File: config.mk
export PLATFORM = ihp-sg13g2
export DESIGN_NAME = vc_arbiter
export DESIGN_NICKNAME = d
export VERILOG_FILES = /design/src/rtl/vc_arbiter_pkg.sv /design/src/rtl/vc_arbiter_out_reg.sv /design/src/rtl/vc_arbiter.sv
export SDC_FILE = /design/constraint.sdc
export NUM_CORES = 1
export LEC_CHECK = 0
export BUFFER_PORTS_ARGS = -buffer_cell sg13g2_buf_2
export CAP_MARGIN = 0
export CORE_UTILIZATION = 49
export CTS_CLUSTER_SIZE = 8
export DETAILED_ROUTE_END_ITERATION = 12
export GPL_ROUTABILITY_DRIVEN = 0
export PLACE_DENSITY = 0.81
export SETUP_SLACK_MARGIN = 0.05
export SLEW_MARGIN = 10
export SYNTH_ARGS = -nofsm -noshare
export SYNTH_HDL_FRONTEND = slang
export SYNTH_SLANG_ARGS = --single-unit
File: constraint.sdc
create_clock -name clk -period 1.2 [get_ports clk]
set_input_delay 0.24 -clock clk [delete_from_list [all_inputs] [get_ports clk]]
set_output_delay 0.24 -clock clk [all_outputs]
set_load 0.02 [all_outputs]
File: src/rtl/vc_arbiter_pkg.sv
// Shared definitions for the VC0/VC1 weighted round-robin arbiter:
// FSM state encoding, weight width, default data width, weight helper.
package vc_arbiter_pkg;

    localparam int WEIGHT_W  = 4;
    localparam int DEF_WIDTH = 6;

    typedef enum logic [1:0] {
        IDLE   = 2'd0,
        SERVE0 = 2'd1,
        SERVE1 = 2'd2
    } state_t;

    // A programmed weight of zero still grants one pop per turn.
    function automatic logic [WEIGHT_W-1:0] eff_weight(
        input logic [WEIGHT_W-1:0] w
    );
        return (w == '0) ? WEIGHT_W'(1) : w;
    endfunction

endpackage

File: src/rtl/vc_arbiter_out_reg.sv
// Output stage: registers the push strobe and source VC of each pop.
// Ports: clk, reset_L, capture (pop this cycle), sel (popped VC),
//        data0/data1 (source read data, valid the cycle after a pop),
//        push, data, vc (downstream push, word, VC tag).
module vc_arbiter_out_reg
    import vc_arbiter_pkg::*;
#(
    parameter int WIDTH = DEF_WIDTH
) (
    input  logic             clk,
    input  logic             reset_L,
    input  logic             capture,
    input  logic             sel,
    input  logic [WIDTH-1:0] data0,
    input  logic [WIDTH-1:0] data1,
    output logic             push,
    output logic [WIDTH-1:0] data,
    output logic             vc
);

    logic [WIDTH-1:0] hold;

    always_ff @(posedge clk or negedge reset_L) begin
        if (!reset_L) begin
            push <= 1'b0;
            vc   <= 1'b0;
            hold <= '0;
        end else begin
            push <= capture;
            if (capture) vc <= sel;
            if (push) hold <= data;
        end
    end

    // Source read data only becomes valid in the push cycle, so the word
    // is steered straight through then and held afterwards.
    assign data = push ? (vc ? data1 : data0) : hold;

endmodule

File: src/rtl/vc_arbiter.sv
// Weighted round-robin drain of VC0/VC1 source FIFOs into one dest FIFO.
// Ports: clk, reset_L, active, vcX_empty/data/weight, dest_full in;
//        vcX_pop, dest_push, dest_data, dest_vc, arb_idle out.
// Macro VC_ARBITER_STATS_EN adds 8-bit vc0_grants/vc1_grants counters.
module vc_arbiter
    import vc_arbiter_pkg::*;
#(
    parameter int WIDTH = DEF_WIDTH
) (
    input  logic                clk,
    input  logic                reset_L,
    input  logic                active,
    input  logic                vc0_empty,
    input  logic                vc1_empty,
    input  logic [WIDTH-1:0]    vc0_data,
    input  logic [WIDTH-1:0]    vc1_data,
    input  logic [WEIGHT_W-1:0] vc0_weight,
    input  logic [WEIGHT_W-1:0] vc1_weight,
    input  logic                dest_full,
    output logic                vc0_pop,
    output logic                vc1_pop,
    output logic                dest_push,
    output logic [WIDTH-1:0]    dest_data,
    output logic                dest_vc,
    output logic                arb_idle
`ifdef VC_ARBITER_STATS_EN
    ,
    output logic [7:0]          vc0_grants,
    output logic [7:0]          vc1_grants
`endif
);

    state_t              state, state_n;
    logic                last_vc, last_vc_n;
    logic [WEIGHT_W-1:0] cnt, cnt_n;
    logic [WEIGHT_W-1:0] limit, limit_n;
    logic [WEIGHT_W-1:0] cnt_inc;
    logic                cur_vc, cur_empty, oth_empty;
    logic                pop, tgt;

    assign cur_vc    = (state == SERVE1);
    assign cur_empty = cur_vc ? vc1_empty : vc0_empty;
    assign oth_empty = cur_vc ? vc0_empty : vc1_empty;
    assign cnt_inc   = cnt + WEIGHT_W'(1);

    always_ff @(posedge clk or negedge reset_L) begin
        if (!reset_L) begin
            state   <= IDLE;
            last_vc <= 1'b1;
            cnt     <= '0;
            limit   <= '0;
        end else begin
            state   <= state_n;
            last_vc <= last_vc_n;
            cnt     <= cnt_n;
            limit   <= limit_n;
        end
    end

    always_comb begin
        state_n   = state;
        last_vc_n = last_vc;
        cnt_n     = cnt;
        limit_n   = limit;
        pop       = 1'b0;
        tgt       = 1'b0;
        case (state)
            IDLE: begin
                cnt_n = '0;
                if (active && !(vc0_empty && vc1_empty)) begin
                    // Alternate when both wait, else take the busy one.
                    tgt     = vc0_empty ? 1'b1 :
                              vc1_empty ? 1'b0 : !last_vc;
                    state_n = tgt ? SERVE1 : SERVE0;
                    limit_n = eff_weight(tgt ? vc1_weight : vc0_weight);
                end
            end
            SERVE0, SERVE1: begin
                if (!active) begin
                    state_n   = IDLE;
                    cnt_n     = '0;
                    last_vc_n = cur_vc;
                end else if (!dest_full) begin
                    pop = !cur_empty;
                    if (pop && cnt_inc != limit) begin
                        cnt_n = cnt_inc;
                    end else begin
                        cnt_n = '0;
                        if (!oth_empty) begin
                            state_n   = cur_vc ? SERVE0 : SERVE1;
                            limit_n   = eff_weight(cur_vc ? vc0_weight
                                                          : vc1_weight);
                            last_vc_n = cur_vc;
                        end else if (!cur_empty) begin
                            limit_n = eff_weight(cur_vc ? vc1_weight
                                                        : vc0_weight);
                        end else begin
                            state_n   = IDLE;
                            last_vc_n = cur_vc;
                        end
                    end
                end
            end
            default: begin
                state_n = IDLE;
                cnt_n   = '0;
            end
        endcase
    end

    assign vc0_pop  = pop & !cur_vc;
    assign vc1_pop  = pop & cur_vc;
    assign arb_idle = (state == IDLE) && !dest_push;

    vc_arbiter_out_reg #(
        .WIDTH (WIDTH)
    ) u_out (
        .clk     (clk),
        .reset_L (reset_L),
        .capture (pop),
        .sel     (cur_vc),
        .data0   (vc0_data),
        .data1   (vc1_data),
        .push    (dest_push),
        .data    (dest_data),
        .vc      (dest_vc)
    );

`ifdef VC_ARBITER_STATS_EN
    always_ff @(posedge clk or negedge reset_L) begin
        if (!reset_L) begin
            vc0_grants <= 8'd0;
            vc1_grants <= 8'd0;
        end else begin
            if (vc0_pop) vc0_grants <= vc0_grants + 8'd1;
            if (vc1_pop) vc1_grants <= vc1_grants + 8'd1;
        end
    end
`endif

endmodule

==> impl_metrics.env, run 1 <==
export IMPL_worst_hold_slack_ns=0.2808
export IMPL_status="complete, but fails checks"
export IMPL_dieHeight_um=104.5
export IMPL_grtUsagemetal2_pct=19.72
export IMPL_synthFlopType="dfrbpq_1"
export IMPL_path_class="register to primary output"
export IMPL_hold_viol_final=0
export IMPL_crit_buf_inv=1
export IMPL_p_comb_share_pct=44.9
export IMPL_via_per_inst=5.925
export IMPL_synth_area_top_cells="dfrbpq_1, mux2_1, a21oi_1"
export IMPL_place_ws_ns=0.006804
export IMPL_violations="setup timing"
export IMPL_wl_mm=5.359
export IMPL_rows=18
export IMPL_cp_slowest_stage_delay_ns=0.22
export IMPL_yosysSeqAreaShare_pct=39.37
export IMPL_avgSynthCellArea_um2=14.59
export IMPL_area_growth_pct=31.93
export IMPL_dp_hpwl_mm=4.050
export IMPL_p_leak_nw=120.7
export IMPL_ctsHtreeMaxLevel=2
export IMPL_required_ns=0.96
export IMPL_timing_final_crit_share_pct=103.2
export IMPL_die_w_um=104.5
export IMPL_sequentialPowerShare_pct=47.1
export IMPL_yosys_area_top_type="dfrbpq_1"
export IMPL_grt_pass1_wl_mm=8.186
export IMPL_tritoncts="done"
export IMPL_yosys_warnings=1
export IMPL_ys_ff_latch=19
export IMPL_layout_min_cycle_time_ns=1.238
export IMPL_crit_arrival_ns=1.00
export IMPL_drv_slew=0
export IMPL_path_delay_family="simple AND/OR/NAND/NOR gates"
export IMPL_cts_buffers=5
export IMPL_power_switching_mw=0.8322
export IMPL_grt_overflow_total=0
export IMPL_end_kind="primary output"
export IMPL_finalSetupViolCount=3
export IMPL_cp_cell_sequence="nand2b_2 -> nor2_2 -> o21ai_1 -> nand2b_2 -> nor2_2 -> buf_8"
export IMPL_reg2reg_slack_ns=-0.01
export IMPL_p_int_mw=1.841
export IMPL_synth_most_common_cell="a21oi_1"
export IMPL_yosys_top_cells_count="a21oi_1, dfrbpq_1, mux2_1, nor2_1"
export IMPL_ant_nets=0
export IMPL_crit_fanout=6
export IMPL_synth_cells=162
export IMPL_synth_area_um2=2364
export IMPL_grt_max_degree=9
export IMPL_reg2reg_depth=8
export IMPL_fin_ws_ns=-0.03826
export IMPL_min_path_cells=3
export IMPL_core_area_um2=4703
export IMPL_grt_use_metal3_pct=8.856
export IMPL_diodes=0
export IMPL_power_frac_clock_pct=8.0
export IMPL_cpMaxStageDelayCell="dfrbpq_2"
export IMPL_port_buffers=36
export IMPL_clk_pin_slew_ns=0.06
export IMPL_rsz0062_at_grt="true"
export IMPL_start_kind="register"
export IMPL_tns_ns=-0.06414
export IMPL_reg2reg_from="state[0]"
export IMPL_clk_path_buf_depth=2
export IMPL_timing_rr_end="cnt[0]"
export IMPL_clockRootBuffer="buf_2"
export IMPL_slew_headroom_pct=92.81
export IMPL_power_density_nw_per_um2=857.0
export IMPL_die_area_um2=10910
export IMPL_holdBufCountCts=0
export IMPL_holdPathEnd="u_out.hold[2]"
export IMPL_fmax_mhz=807.6
export IMPL_synth_fp_nets=188
export IMPL_grtUsagemetal4_pct=0.2256
export IMPL_grt_pass1_vias=1368
export IMPL_drv_cap=0
export IMPL_worstSetupStartpoint="state[0]"
export IMPL_crit_cells=6
export IMPL_drv_fanout=0
export IMPL_ir_drop_mv=6.564
export IMPL_cts_sinks=19
export IMPL_netlist_area_leader_share_pct=39.37
export IMPL_start_util_pct=50.27
export IMPL_pin_count=37
export IMPL_tightest_slew_ns=0.1803
export IMPL_n_tap_cell=0
export IMPL_vias=1422
export IMPL_firstDrtPassIters=4
export IMPL_drc=0
export IMPL_min_from="vc1_data[2]"
export IMPL_switching_share_pct=31.13
export IMPL_drive_gt1_share_pct=31.25
export IMPL_routedWlPerCell_um=22.33
export IMPL_ys_types=27
export IMPL_grt_usage_pct=6.826
export IMPL_drtIter0Drc=124
export IMPL_hold_class="input port to register"
export IMPL_grt_busiest_layer="Metal2"
export IMPL_nNetsFinal=267
export IMPL_worstSkewPairLatency_ns=0.19
export IMPL_antenna_found_initial=0
export IMPL_fin_skew_ns=0.004842
-- power groups by stage --
stage	combinational (mW)	clock, mW	sequential [mW]
finish	1.20	0.213	1.26
global route	1.32	0.247	1.28
CTS	1.10	0.221	1.26
detailed placement	1.03	0	1.27
global placement	0.986	0	1.27
floorplan	0.730	0	1.23
-- through the flow --
| stage | instance area (um2) | power (mW) | cells | util (%) |
|---|---|---|---|---|
| 2_1_floorplan | 2364 | 1.961 | 162 | - |
| 5_1_grt | 3119 | 2.845 | 240 | 66.32 |
| 3_5_place_dp | 2814 | 2.301 | 216 | 59.84 |
| 3_3_place_gp | 2814 | 2.254 | 216 | 59.84 |
| 4_1_cts | 2981 | 2.579 | 232 | 63.39 |
| 6_report | 3119 | 2.673 | 240 | 66.32 |
-- cells by family (layout without fill, tap and decap cells) --
group | Yosys count | in the layout | synth area share (%)
multiplexers | 13 | 13 | 9.977
AO/OA/AOI/OAI | 41 | 41 | 16.96
flip-flops | 19 | 19 | 39.37
buffers and inverters | 17 | 95 | 4.835
XOR/XNOR | 4 | 4 | 2.456
AND/OR/NAND/NOR | 68 | 68 | 26.40
-- flip-flops by register name, indices dropped and copies added (netlist names) --
signal and cells:
cnt 4, last_vc 1, limit 4, state 2, u_out.hold 6, u_out.push 1, u_out.vc 1
-- metal layers --
layer	wire length, um	vias up	part of all wire (%)
Metal1	-	740	-
Metal2	2972	619	55
Metal3	2087	63	39
Metal4	299	0	5.6
Metal5	0	-	0
-- worst max path at each step --
| stage | end | slack, ns |
|---|---|---|
| global placement | cnt[1] | 0.04 |
| detailed placement | limit[1] | 0.007 |
| global route | vc1_pop | -0.11 |
| finish | vc1_pop | -0.04 |
| CTS | vc1_pop | -0.01 |
| floorplan | limit[1] | 0.05 |
-- placed cells by master (no fill, tap or decap), types with 5 or more instances in the layout --
master,n
nor2_1,9
o21ai_1,9
buf_1,33
dfrbpq_1,10
nand2_1,8
a21oi_1,21
nor2b_1,10
nand3_1,7
dfrbpq_2,9
mux2_1,13
buf_2,48
nand2b_1,5
inv_1,10
nor3_1,9
-- worst register-to-register path: stages (launching register included) --
cell      delay (ns)
dfrbpq_2        0.22
nand2b_2        0.14
nor2_2          0.05
o21ai_1         0.08
nand2b_2        0.15
buf_1           0.11
buf_2           0.11
nor3_1          0.15
a21o_1          0.10
-- layout make-up --
| type | instances | area, um2 |
|---|---|---|
| fill | 222 | 1584 |
| multi-input combinational | 126 | 1374 |
| sequential | 19 | 947.1 |
| timing repair buffer | 79 | 691.3 |
| inverter | 10 | 56.25 |
| clock buffer | 5 | 45.36 |
| clock inverter | 1 | 5.443 |
-- repair_timing --
item / in CTS / in global routing
cloned: 0 / 0
resized for setup: 12 / 19
setup endpoints to repair: 16 / 20
pin swaps: 8 / 10
setup buffers: 10 / 10
(Power assumes the default switching activity.)
==> run 2, diff against run 1 <==
CORE_ASPECT_RATIO = 1.1   (was default)
==> impl_metrics.env, run 2 (synthesis results as in run 1) <==
export IMPL_status="complete, but fails checks"
export IMPL_violations="setup timing"
export IMPL_area_growth_pct=32.77
export IMPL_finalSetupViolCount=5
export IMPL_layout_min_cycle_time_ns=1.210
export IMPL_fin_ws_ns=-0.01001
export IMPL_cts_buffers=5
export IMPL_port_buffers=36
export IMPL_clockRootBuffer="buf_2"
export IMPL_slew_headroom_pct=92.04
export IMPL_grt_max_degree=9
export IMPL_num_fill_cells=233
export IMPL_drive_gt1_share_pct=33.90
export IMPL_fin_area_um2=3139
export IMPL_dp_hpwl_mm=4.173
export IMPL_drtIter0Drc=80
export IMPL_ant_nets=0
export IMPL_rsz0062_at_grt="true"
export IMPL_routedWlPerCell_um=23.10
export IMPL_pin_count=37
export IMPL_grt_pass1_wl_mm=8.654
export IMPL_top_regs="u_out.hold (6), cnt (4), limit (4)"
export IMPL_antenna_found_initial=0
export IMPL_end_kind="register"
export IMPL_tritoncts="done"
export IMPL_clk_pin_slew_ns=0.06
export IMPL_hold_class="input port to register"
export IMPL_wl_mm=5.452
export IMPL_ctsHtreeMaxLevel=2
export IMPL_drt_metal2_wl_mm=3.112
export IMPL_required_ns=1.27
export IMPL_firstDrtPassIters=4
export IMPL_via_per_inst=6.021
export IMPL_p_leak_nw=100.6
export IMPL_vias=1421
export IMPL_drv_fanout=0
export IMPL_crit_fanout=4
export IMPL_n_tap_cell=0
export IMPL_layout_cells_non_filler=236
export IMPL_power_switching_mw=0.8657
export IMPL_die_w_um=101.2
export IMPL_start_kind="register"
export IMPL_timing_final_crit_share_pct=100.8
export IMPL_crit_arrival_ns=1.28
export IMPL_grt_usage_pct=7.202
export IMPL_rows=18
export IMPL_dr_wl_metal3_mm=2.123
export IMPL_drv_cap=0
export IMPL_path_class="register to register"
export IMPL_largest_register_ffs=6
export IMPL_switching_share_pct=31.91
export IMPL_fin_skew_ns=0.005029
export IMPL_hold_viol_final=0
export IMPL_dieHeight_um=107.9
export IMPL_mostFrequentLayoutCell="buf_2"
export IMPL_post_place_cells=217
export IMPL_die_area_um2=10920
export IMPL_routed_wl_metal4_um=216
export IMPL_power_frac_clock_pct=8.0
export IMPL_power_density_nw_per_um2=864.3
export IMPL_diodes=0
export IMPL_drv_slew=0
export IMPL_grt_overflow_total=0
export IMPL_clk_path_buf_depth=2
export IMPL_worstSkewPairLatency_ns=0.19
export IMPL_p_int_mw=1.847
export IMPL_final_cell_mix="buf_2, buf_1, a21oi_1"
export IMPL_nNetsFinal=263
export IMPL_fmax_mhz=826.4
export IMPL_p_comb_share_pct=45.3
export IMPL_ir_drop_mv=3.420
export IMPL_core_area_um2=4474
export IMPL_top_register="u_out.hold"
export IMPL_grt_pass1_vias=1399
export IMPL_drc=0
export IMPL_cts_sinks=19
export IMPL_tightest_slew_ns=0.1996
export IMPL_place_area_um2=2830
export IMPL_start_util_pct=52.84
export IMPL_sequentialPowerShare_pct=46.7
==> run 2: final timing paths <==
| path | startpoint | end | slack (ns) | cells past startpoint |
|---|---|---|---|---|
| max in group asynchronous | reset_L | cnt[0] | 0.63 | 2 |
| worst min-delay path | vc1_data[5] | u_out.hold[5] | 0.29 | 3 |
| min in group asynchronous | reset_L | u_out.hold[2] | 0.30 | 1 |
| worst max-delay path | cnt[2] | limit[3] | -0.01 | 6 |
| worst max register to register | cnt[2] | limit[3] | -0.01 | 6 |
| worst min register to register | u_out.push | u_out.hold[2] | 0.30 | 1 |
==> run 2: power groups by stage <==
| stage | sequential, mW | combinational (mW) | clock, mW |
|---|---|---|---|
| after floorplan | 1.23 | 0.730 | 0 |
| after global placement | 1.27 | 0.979 | 0 |
| after detailed placement | 1.28 | 1.03 | 0 |
| after CTS | 1.26 | 1.16 | 0.225 |
| after global routing | 1.28 | 1.34 | 0.246 |
| final | 1.27 | 1.23 | 0.217 |
==> run 2: cell type report <==
class / count / area (um2) / area share [%]
Clock buffer: 5 / 45.36 / 1.445
Clock inverter: 1 / 5.443 / 0.1734
Timing Repair Buffer: 75 / 678.6 / 21.62
Inverter: 10 / 54.43 / 1.734
Multi-Input combinational cell: 126 / 1410 / 44.91
Sequential cell: 19 / 945.3 / 30.12
==> run 2: repair_timing <==
action                                  4_1_cts  5_1_grt
hold buffers                                  0        0
gates resized for setup                      18       17
endpoints found under the setup margin       15       19
setup buffers                                11        2
cloned                                        0        0
pin swaps                                     7       10
==> run 2: stage by stage <==
step	power (mW)	hold WS, ns	setup slack [ns]	utilization (%)	setup TNS [ns]
floorplan	1.961	0.2830	0.05093	-	0
global placement	2.254	0.2946	0.02301	63.26	0
detailed placement	2.311	0.2990	-0.02532	63.26	-0.05844
CTS	2.641	0.2834	-0.009266	68.21	-0.02105
global route	2.872	0.2860	-0.09226	70.15	-0.6604
finish	2.713	0.2944	-0.01001	70.15	-0.02025
==> run 2: critical path: stages (launching register included) <==
cell	delay (ns)
dfrbpq_2	0.20
xnor2_1	0.13
and3_1	0.10
a221oi_1	0.17
nand2b_2	0.16
a21o_2	0.16
mux2_1	0.17
==> run 2: layer usage <==
layer   GRT usage [%]  share of wire [%]
Metal3          9.433                 39
Metal5              0                  0
Metal2          21.18                 57
Metal4         0.3824                4.0
==> run 3, diff against run 2 <==
CORE_ASPECT_RATIO = default   (was 1.1)
CORE_UTILIZATION = 58   (was 49)
PLACE_DENSITY = 0.88   (was 0.81)
clock period = 1.5 ns   (was 1.2 ns; I/O delays follow)
==> impl_metrics.env, run 3 (synthesis results as in run 1) <==
export IMPL_pin_count=37
export IMPL_p_comb_share_pct=40.6
export IMPL_dp_hpwl_mm=4.057
export IMPL_start_kind="register"
export IMPL_fin_ws_ns=0.1484
export IMPL_die_area_um2=9770
export IMPL_antenna_found_initial=0
export IMPL_end_kind="primary output"
export IMPL_grt_pass1_vias=1227
export IMPL_timing_final_crit_share_pct=90.11
export IMPL_power_frac_clock_pct=8.6
export IMPL_num_fill_cells=179
export IMPL_power_density_nw_per_um2=713.8
export IMPL_dr_wl_metal3_mm=1.734
export IMPL_n_tap_cell=0
export IMPL_dieHeight_um=98.85
export IMPL_fin_skew_ns=0.005742
export IMPL_top_regs="u_out.hold (6), cnt (4), limit (4)"
export IMPL_drc=0
export IMPL_cts_buffers=5
export IMPL_crit_arrival_ns=1.05
export IMPL_tightest_slew_ns=0.2153
export IMPL_place_ws_ns=0.1782
export IMPL_hold_viol_final=0
export IMPL_switching_share_pct=31.17
export IMPL_wl_mm=4.901
export IMPL_port_buffers=36
export IMPL_cp_slowest_stage_delay_ns=0.23
export IMPL_drtIter0Drc=185
export IMPL_tritoncts="done"
export IMPL_grt_usage_pct=7.455
export IMPL_via_per_inst=6.352
export IMPL_cts_sinks=19
export IMPL_largest_register_ffs=6
export IMPL_firstDrtPassIters=4
export IMPL_drv_slew=0
export IMPL_holdBufCountCts=0
export IMPL_tns_ns=0
export IMPL_slew_headroom_pct=91.41
export IMPL_cp_cell_sequence="nand2b_2 -> nor2_1 -> o21ai_1 -> nand2b_2 -> nor2_1 -> buf_2"
export IMPL_nNetsFinal=237
export IMPL_power_switching_mw=0.6181
export IMPL_rows=16
export IMPL_fmax_mhz=739.9
export IMPL_grt_overflow_total=0
export IMPL_min_from="u_out.hold[1]"
export IMPL_p_leak_nw=81.94
export IMPL_area_growth_pct=17.50
export IMPL_worstSetupStartpoint="state[0]"
export IMPL_layout_min_cycle_time_ns=1.352
export IMPL_drive_gt1_share_pct=22.38
export IMPL_path_class="register to primary output"
export IMPL_vias=1334
export IMPL_worst_hold_slack_ns=0.3165
export IMPL_top_register="u_out.hold"
export IMPL_drv_fanout=0
export IMPL_ant_nets=0
export IMPL_routedWlPerCell_um=23.34
export IMPL_required_ns=1.20
export IMPL_ir_drop_mv=4.052
export IMPL_final_cell_mix="buf_2, a21oi_1, dfrbpq_1"
export IMPL_clockRootBuffer="buf_2"
export IMPL_rsz0062_at_grt="false"
export IMPL_start_util_pct=61.70
export IMPL_cpMaxStageDelayCell="dfrbpq_2"
export IMPL_worstSkewPairLatency_ns=0.18
export IMPL_finalSetupViolCount=0
export IMPL_multi_input_area_um2=1319
export IMPL_routed_wl_metal4_um=277
export IMPL_diodes=0
export IMPL_post_place_cells=200
export IMPL_reg2reg_from="cnt[2]"
export IMPL_clk_path_buf_depth=2
export IMPL_clk_pin_slew_ns=0.06
export IMPL_grt_pass1_wl_mm=7.970
export IMPL_crit_fanout=8
export IMPL_drv_cap=0
export IMPL_hold_class="register to register"
export IMPL_drt_metal2_wl_mm=2.889
export IMPL_ctsHtreeMaxLevel=2
export IMPL_core_area_um2=3832
export IMPL_p_int_mw=1.365
export IMPL_layout_cells_non_filler=210
export IMPL_final_seq_area_um2=932.6
export IMPL_status="complete, no violations"
export IMPL_die_w_um=98.85
export IMPL_grt_max_degree=9
export IMPL_mostFrequentLayoutCell="buf_2"
export IMPL_sequentialPowerShare_pct=50.8
-- run 3: power groups by stage --
stage / Combinational (mW) / Clock (mW) / Sequential, mW
after floorplan: 0.584 / 0 / 0.984
final: 0.805 / 0.170 / 1.01
after global placement: 0.749 / 0 / 1.01
after global routing: 0.890 / 0.201 / 1.02
after detailed placement: 0.792 / 0 / 1.02
after CTS: 0.799 / 0.174 / 1.01
-- run 3: final timing paths --
check                      slack (ns)  depth (start not counted)       endpoint
max in group asynchronous        0.85                          2       u_out.vc
setup / recovery                 0.15                          6        vc1_pop
setup reg to reg                 0.20                          6       limit[1]
min in group asynchronous        0.36                          1  u_out.hold[5]
hold reg to reg                  0.32                          2  u_out.hold[1]
hold / removal                   0.32                          2  u_out.hold[1]
-- run 3: area by class of cell --
| class | instances | share of cell area (%) |
|---|---|---|
| sequential | 19 | 33.57 |
| inverter | 10 | 1.960 |
| clock buffer | 5 | 1.633 |
| clock inverter | 1 | 0.1960 |
| timing repair buffer | 49 | 15.15 |
| multi-input combinational | 126 | 47.49 |
-- run 3: repair_timing --
item / in CTS / in global routing
resized for setup: 0 / 1
setup buffers: 1 / 3
setup endpoints to repair: 2 / 2
-- run 3: critical path: cells and delay by family, from the launching register on --
family	cells	cell delay [ns]
and+or+nand+nor	4	0.43
buffers and inverters	1	0.13
DFF	1	0.23
AOI/OAI and AO/OA	1	0.08
-- run 3: metrics by stage --
stage                     instance area (um2)  util (%)  power [mW]
after global placement                   2696     70.36       1.760
after floorplan                          2364         -       1.568
after global routing                     2778     72.49       2.114
after detailed placement                 2696     70.36       1.812
after CTS                                2754     71.88       1.981
final                                    2778     72.49       1.983
-- run 3: layer usage --
metal | track usage (%) | up-vias | share of wire (%)
Metal5 | 0 | - | 0
Metal1 | - | 680 | -
Metal4 | 0.2053 | 0 | 5.7
Metal2 | 22.38 | 592 | 59
Metal3 | 9.046 | 62 | 35
